`src/rtl/dco_nco_bank.sv`:
```
// dco_nco_bank: NCH phase-accumulator oscillators sharing one configuration write port.
// Define DCO_NCO_GLIDE_EN to make writes glide the frequency code toward its target.
module dco_nco_ch #(
   parameter int CODE_W     = 8,
   parameter int ACC_W      = 16,
   parameter int GLIDE_STEP = 1
) (
   input  logic              clk,
   input  logic              rst,
   input  logic              ena,
   input  logic              wr,
   input  logic [CODE_W-1:0] wr_code,
   input  logic [1:0]        wr_mode,
   input  logic              wr_clr,
   output logic              dco,
   output logic              busy
);
   logic [ACC_W-1:0]  acc;
   logic [CODE_W-1:0] cur, tgt;
   logic [1:0]        mode;
   logic [ACC_W:0]    sum;
   logic              adv;

   assign adv  = ena && (mode != 2'b00) && (cur != '0);
   assign sum  = {1'b0, acc} + (ACC_W+1)'(cur);
   // Without glide cur and tgt are always written together, so this stays 0.
   assign busy = (cur != tgt);

`ifdef DCO_NCO_GLIDE_EN
   localparam logic [CODE_W-1:0] STEP = CODE_W'(GLIDE_STEP);
   logic [CODE_W-1:0] cur_nxt;

   always_comb begin
      cur_nxt = cur;
      if (tgt > cur)      cur_nxt = (tgt - cur > STEP) ? cur + STEP : tgt;
      else if (cur > tgt) cur_nxt = (cur - tgt > STEP) ? cur - STEP : tgt;
   end
`endif

   always_ff @(posedge clk) begin
      if (rst) begin
         acc  <= '0;
         cur  <= '0;
         tgt  <= '0;
         mode <= 2'b00;
         dco  <= 1'b0;
      end else begin
         if (adv) acc <= sum[ACC_W-1:0];
         // Square modes hold while stalled; the pulse mode only fires on a real carry.
         case (mode)
            2'b00:   dco <= 1'b0;
            2'b01:   if (adv) dco <= acc[ACC_W-1];
            2'b11:   if (adv) dco <= ~acc[ACC_W-1];
            default: dco <= adv & sum[ACC_W];
         endcase
`ifdef DCO_NCO_GLIDE_EN
         cur <= cur_nxt;
         if (wr) begin
            tgt  <= wr_code;
            mode <= wr_mode;
         end
`else
         if (wr) begin
            cur  <= wr_code;
            tgt  <= wr_code;
            mode <= wr_mode;
         end
`endif
         if (wr && wr_clr) acc <= '0;
      end
   end
endmodule

module dco_nco_bank #(
   parameter int CODE_W     = 8,
   parameter int ACC_W      = 16,
   parameter int NCH        = 2,
   parameter int GLIDE_STEP = 1,
   localparam int CH_W      = (NCH > 1) ? $clog2(NCH) : 1
) (
   input  logic              clk,
   input  logic              rst,
   input  logic              ena,
   input  logic              wr_valid,
   output logic              wr_ready,
   input  logic [CH_W-1:0]   wr_ch,
   input  logic [CODE_W-1:0] wr_code,
   input  logic [1:0]        wr_mode,
   input  logic              wr_phase_clr,
   output logic [NCH-1:0]    dco_out,
   output logic [NCH-1:0]    busy
);
   logic rdy_q;
   logic accept;

   always_ff @(posedge clk) begin
      if (rst) rdy_q <= 1'b0;
      else     rdy_q <= 1'b1;
   end

`ifdef DCO_NCO_GLIDE_EN
   localparam int NPAD = 1 << CH_W;
   // Out-of-range channels read as idle so their writes still complete.
   logic [NPAD-1:0] busy_pad;
   assign busy_pad = NPAD'(busy);
   assign wr_ready = rdy_q && !busy_pad[wr_ch];
`else
   assign wr_ready = rdy_q;
`endif

   assign accept = wr_valid && wr_ready;

   for (genvar c = 0; c < NCH; c++) begin : g_ch
      dco_nco_ch #(
         .CODE_W    (CODE_W),
         .ACC_W     (ACC_W),
         .GLIDE_STEP(GLIDE_STEP)
      ) u_ch (
         .clk    (clk),
         .rst    (rst),
         .ena    (ena),
         .wr     (accept && (wr_ch == CH_W'(c))),
         .wr_code(wr_code),
         .wr_mode(wr_mode),
         .wr_clr (wr_phase_clr),
         .dco    (dco_out[c]),
         .busy   (busy[c])
      );
   end
endmodule

```
`config.mk`:
```
export PLATFORM = ihp-sg13g2
export DESIGN_NAME = dco_nco_bank
export DESIGN_NICKNAME = d
export VERILOG_FILES = /design/src/rtl/dco_nco_bank.sv
export SDC_FILE = /design/constraint.sdc
export NUM_CORES = 1
export LEC_CHECK = 0
export BUFFER_PORTS_ARGS = -buffer_cell sg13g2_buf_2
export CAP_MARGIN = 20
export CORE_MARGIN = 35
export CORE_UTILIZATION = 50
export DETAILED_ROUTE_END_ITERATION = 10
export PLACE_DENSITY_LB_ADDON = 0.12
export SLEW_MARGIN = 5
export SYNTH_ARGS = -nofsm -noshare
export SYNTH_HDL_FRONTEND = slang
export SYNTH_HIERARCHICAL = 1
export SYNTH_SLANG_ARGS = --single-unit
```
`constraint.sdc`:
```
create_clock -name clk -period 2.75 [get_ports clk]
set_input_delay 0.55 -clock clk [delete_from_list [all_inputs] [get_ports clk]]
set_output_delay 0.55 -clock clk [all_outputs]
set_load 0.1 [all_outputs]
```
==> flow_metrics.py, run 1 <==
metrics = {
    "detailed_routing": {
        "totalWireLength_um": 9356,
        "drt-pass1-iter-count": 4,
        "wl_per_cell_um": 20.30,
        "wl_metal4_um": 91,
        "drtAntennaViolNets": 0,
        "routed_via_density": 5.659,
        "metal2Wirelength_um": 4703,
        "route.metal3.wl_um": 4561,
        "drc": 0,
        "drtIter0Drc": 120,
        "vias": 2609,
    },
    "floorplan": {
        "die-width_um": 177.0,
        "core_um2": 10880,
        "io_pins": 21,
        "taps": 0,
        "std_cell_rows": 27,
        "dieArea_um2": 31340,
        "start_util_pct": 52.67,
        "die_y_um": 177.0,
    },
    "power_and_ir_drop": {
        "power.density_nw_per_um2": 228.1,
        "cellLeakagePower_uw": 0.2933,
        "ir_drop_v": 0.002465,
    },
    "clocking": {
        "cts_hold_buf": 0,
        "postCtsSetupRepairBufs": 0,
        "path_clk_slew_ns": 0.05,
        "clkSinkCount": 55,
        "htreeDepth": 3,
        "numCtsBuffers": 9,
        "cts_max_path_buffers": 2,
        "insertion_delay_ns": 0.23,
        "cts_root_buf": "buf_4",
        "cts.repair.resized": 0,
        "cts_tree": "built",
    },
    "logic_synthesis": {
        "synth_area_um2": 5728,
        "yosysWarnings": 5,
        "synth_seq_cells": 55,
        "syn_inst": 380,
        "ys_types": 26,
        "netlist_top_cells_area": "dfrbpq_1 47%, xnor2_1 7.1%, a21oi_1 6.7%",
        "synth_top_area_cell": "dfrbpq_1",
        "synth_top_area_share_pct": 47.04,
        "avgSynthCellArea_um2": 15.07,
        "synthFlopType": "dfrbpq_1",
        "yosysSeqAreaShare_pct": 47.04,
    },
    "finish": {
        "finish.net_count": 478,
        "fillerInstances": 618,
        "stdcell_count": 461,
        "mostFrequentLayoutCells": "55 x dfrbpq_1, 55 x tiehi, 51 x nand2_1, 51 x nor2_1, 42 x a21oi_1",
        "drive_gt1_share_pct": 6.291,
        "area_growth_pct": 11.94,
        "multi_input_area_um2": 2858,
        "seqCellArea_um2": 2694,
        "antenna_cells": 0,
    },
    "timing": {
        "slew_viol_final": 0,
        "rsz0062_at_grt": "false",
        "worst_slew_pin_slew_ns": 0.2985,
        "max_slew_margin_pct": 88.10,
        "finalCritPeriodShare_pct": 60.68,
        "fin_crit_ns": 1.669,
        "finalSetupViolCount": 0,
        "finalSetupTns_ns": 0,
        "fmax_ghz": 0.5993,
        "holdWs_ns": 0.3267,
        "hold_viol_final": 0,
        "drv_fanout": 0,
        "clock_skew_ns": 0.005173,
    },
    "status": {
        "outcome": "finished clean",
    },
    "placed_design": {
        "place_inst": 451,
        "dp_hpwl_um": 7372,
        "gp_congestion": 0.5290,
        "port_buffers": 18,
    },
    "job": {
        "maxCapViolCount": 0,
    },
    "worst_setup_path": {
        "cp.arrival_ns": 1.78,
        "end_kind": "flip-flop",
        "critPathMaxFanout": 7,
        "worstPathRequired_ns": 2.86,
        "start_kind": "flip-flop",
        "path_class": "reg2reg",
    },
    "grt": {
        "grt_max_degree": 9,
        "grt_pass1_wl_um": 15590,
        "grtUsageTotal_pct": 4.154,
        "antenna_found_initial": 0,
        "grt_pass1_vias": 2669,
        "overflow": 0,
    },
    "worst_hold_path": {
        "hold_path.class": "reg2reg",
    },
}
==> power breakdown <==
| group | switching (uW) | total, uW | internal, uW |
|---|---|---|---|
| clock | 170 | 292 | 122 |
| combinational | 47.0 | 71.7 | 24.6 |
| sequential | 9.70 | 1100 | 1090 |
==> cells by family after synthesis <==
family,after synthesis,synth area share (%)
other,5,0.6335
flip-flops,55,47.04
AO/OA/AOI/OAI,76,12.79
multiplexers,4,1.267
XOR/XNOR,38,9.630
AND/OR/NAND/NOR,181,26.20
buffers and inverters,21,2.439
==> Yosys cell counts, types with 4 or more instances <==
master	instances
xnor2_1	28
a22oi_1	8
inv_1	7
and2_1	10
or2_1	4
nand2_1	51
nor2_1	51
xor2_1	10
a21oi_1	42
mux2_1	4
o21ai_1	20
nor3_1	8
nand3_1	12
nand2b_1	30
nand4_1	4
buf_1	14
dfrbpq_1	55
nor4_1	4
==> registers in the layout, summed over array words and instances, names as in the netlist <==
register,flops
g_ch.u_ch/dco,2
g_ch.u_ch/mode,4
g_ch.u_ch/acc,32
g_ch.u_ch/tgt,16
wr_ready,1
==> critical path, stage by stage (launching register included) <==
cell      delay [ns]
dfrbpq_1        0.27
nor3_1          0.09
or4_1           0.21
a221oi_1        0.26
o21ai_1         0.24
a21oi_2         0.19
nand3_1         0.13
mux2_1          0.15
==> final cells by class <==
| class | instances | area share [%] |
|---|---|---|
| clock buffers | 9 | 2.037 |
| clock inverters | 1 | 0.08489 |
| inverters | 7 | 0.5942 |
| multi-input cells | 299 | 44.57 |
| flip-flops and latches | 55 | 42.02 |
| tie cells | 57 | 6.452 |
| repair buffers | 33 | 4.244 |
==> stage by stage <==
step	util [%]	cell area [um^2]	setup slack, ns	total power (uW)
5_1_grt	58.96	6412	0.9541	1508
6_report	58.96	6412	1.081	1463
2_1_floorplan	-	6105	1.263	1162
3_5_place_dp	57.71	6276	0.8560	1185
4_1_cts	58.96	6412	1.098	1473
3_3_place_gp	57.71	6276	0.9735	1184
==> metal layers <==
layer / GRT usage (%) / vias to the layer above / share of wire [%]
Metal5: 0 / - / 0
Metal4: 0 / 0 / 0.97
Metal3: 7.381 / 21 / 49
Metal2: 9.421 / 1171 / 50
Metal1: - / 1417 / -
==> final timing paths <==
kind                                      startpoint                    to  slack, ns  depth (start not counted)
worst max-delay path             g_ch[0].u_ch/tgt[2]  g_ch[0].u_ch/acc[15]       1.08                          7
worst min-delay path            g_ch[0].u_ch/acc[12]  g_ch[0].u_ch/acc[12]       0.33                          2
worst max register to register   g_ch[0].u_ch/tgt[2]  g_ch[0].u_ch/acc[15]       1.08                          7
worst min register to register  g_ch[0].u_ch/acc[12]  g_ch[0].u_ch/acc[12]       0.33                          2
No activity file was read; power rests on OpenSTA's default activity.
==> run 2, diff against run 1 <==
clock period = 1.4 ns   (was 2.75 ns; I/O delays follow)
==> flow_metrics.py, run 2 (same netlist as run 1, synthesis figures left out) <==
metrics = {
    "status": {
        "outcome": "finished with violations",
        "violations": "setup timing",
    },
    "timing": {
        "drv_fanout": 0,
        "rsz0062_at_grt": "true",
        "finalCritPeriodShare_pct": 102.4,
        "slew_viol_final": 0,
        "clock_skew_ns": 0.007377,
        "fmax_ghz": 0.6976,
        "hold_viol_final": 0,
        "worst_slew_pin_slew_ns": 0.2505,
        "holdWs_ns": 0.1931,
        "max_slew_margin_pct": 90.01,
        "fin_crit_ns": 1.433,
        "finalSetupViolCount": 3,
        "layout_setup_ws_ns": -0.03343,
    },
    "finish": {
        "finish.net_count": 535,
        "antenna_cells": 0,
        "mostFrequentLayoutCells": "59 x buf_1, 55 x tiehi, 50 x nor2_1, 48 x nand2_1, 46 x dfrbpq_1",
        "area_growth_pct": 21.41,
        "fillerInstances": 594,
        "final_common_cell": "buf_1",
        "largest_reg_flops": 32,
        "seqCellArea_um2": 2711,
        "top_register": "g_ch.u_ch/acc",
        "drive_gt1_share_pct": 12.55,
        "top_regs": "g_ch.u_ch/acc: 32 flops, g_ch.u_ch/tgt: 16 flops, g_ch.u_ch/mode: 4 flops",
        "multi_input_area_um2": 2932,
    },
    "detailed_routing": {
        "wl_metal4_um": 168,
        "route.metal3.wl_um": 4848,
        "drc": 0,
        "drtAntennaViolNets": 0,
        "routed_via_density": 5.394,
        "metal2Wirelength_um": 5302,
        "totalWireLength_um": 10320,
        "drt-pass1-iter-count": 4,
        "wl_per_cell_um": 19.92,
        "drtIter0Drc": 138,
        "vias": 2794,
    },
    "clocking": {
        "insertion_delay_ns": 0.24,
        "htreeDepth": 3,
        "cts_tree": "built",
        "cts_hold_buf": 0,
        "path_clk_slew_ns": 0.06,
        "cts_max_path_buffers": 2,
        "cts_root_buf": "buf_4",
        "numCtsBuffers": 9,
        "clkSinkCount": 55,
    },
    "floorplan": {
        "die-width_um": 177.0,
        "start_util_pct": 52.67,
        "dieArea_um2": 31340,
        "core_um2": 10880,
        "io_pins": 21,
        "die_y_um": 177.0,
        "std_cell_rows": 27,
        "taps": 0,
    },
    "grt": {
        "grt_pass1_vias": 2848,
        "antenna_found_initial": 0,
        "grt_pass1_wl_um": 16640,
        "overflow": 0,
        "grtUsageTotal_pct": 4.462,
        "grt_max_degree": 9,
    },
    "placed_design": {
        "gp_congestion": 0.5404,
        "dp_hpwl_um": 7829,
        "port_buffers": 18,
    },
    "worst_setup_path": {
        "cp.arrival_ns": 1.56,
        "end_kind": "flip-flop",
        "path_class": "reg2reg",
        "critPathSlowestCell": "dfrbpq_1",
        "cp_slowest_stage_delay_ns": 0.23,
        "critPathMaxFanout": 4,
        "worstPathRequired_ns": 1.53,
        "start_kind": "flip-flop",
        "path_cells": "nor3_2 -> or4_1 -> a221oi_1 -> buf_2 -> o21ai_1 -> a21oi_2 -> nand3_1 -> mux2_1",
    },
    "power_and_ir_drop": {
        "ir_drop_v": 0.005728,
        "cellLeakagePower_uw": 0.2661,
        "p_total_uw": 2900,
        "power.density_nw_per_um2": 416.9,
    },
    "job": {
        "maxCapViolCount": 0,
    },
    "worst_hold_path": {
        "hold_path.class": "in2reg",
    },
}
==> run 2: per-stage QoR <==
step / setup TNS (ns) / worst slack [ns] / util (%) / area, um^2 / instances
after detailed placement: -0.1626 / -0.03429 / 60.38 / 6566 / 491
after global routing: -1.593 / -0.1094 / 63.95 / 6955 / 518
final: -0.05612 / -0.03343 / 63.95 / 6955 / 518
after floorplan: 0 / 0.01283 / - / 6105 / 432
after CTS: 0 / 0.002022 / 61.80 / 6721 / 503
after global placement: 0 / 0.008279 / 60.38 / 6566 / 491
==> run 2: power breakdown <==
part | switching [uW] | internal [uW]
clock | 342 | 240
sequential | 13.0 | 2140
combinational | 104 | 59.0
total | 460 | 2440
==> run 2: layout make-up <==
type                            instances  area share, %
Timing Repair Buffer                   90          10.41
Inverter                                7         0.5479
Tie cell                               57          5.948
Clock inverter                          1        0.07827
Multi-Input combinational cell        299          42.16
Sequential cell                        55          38.98
Clock buffer                            9          1.878
==> run 2: per-layer routing <==
metal | track usage, % | up-vias | part of all wire, %
Metal1 | - | 1528 | -
Metal2 | 10.14 | 1219 | 51
Metal3 | 7.913 | 47 | 47
Metal4 | 0 | 0 | 1.6
Metal5 | 0 | - | 0
==> run 2: worst paths after layout <==
| check | from | to | slack, ns | cells past startpoint |
|---|---|---|---|---|
| hold / removal | rst | wr_ready | 0.19 | 2 |
| setup reg to reg | g_ch[1].u_ch/tgt[2] | g_ch[1].u_ch/acc[15] | -0.03 | 8 |
| setup / recovery | g_ch[1].u_ch/tgt[2] | g_ch[1].u_ch/acc[15] | -0.03 | 8 |
| hold reg to reg | g_ch[1].u_ch/acc[11] | g_ch[1].u_ch/acc[11] | 0.32 | 2 |
==> run 2: worst max-delay path, delay by kind of cell, from the launching register on <==
family | cells | cell delay, ns
buffers and inverters | 1 | 0.14
DFF | 1 | 0.23
and+or+nand+nor | 3 | 0.40
muxes | 1 | 0.16
AOI/OAI and AO/OA | 3 | 0.40
==> run 2: repair_timing <==
item                       in CTS  in global routing
gates cloned                    0                  0
resized for setup               0                 35
pin swaps                       2                 23
setup endpoints to repair      13                 19
setup buffers                   2                 15
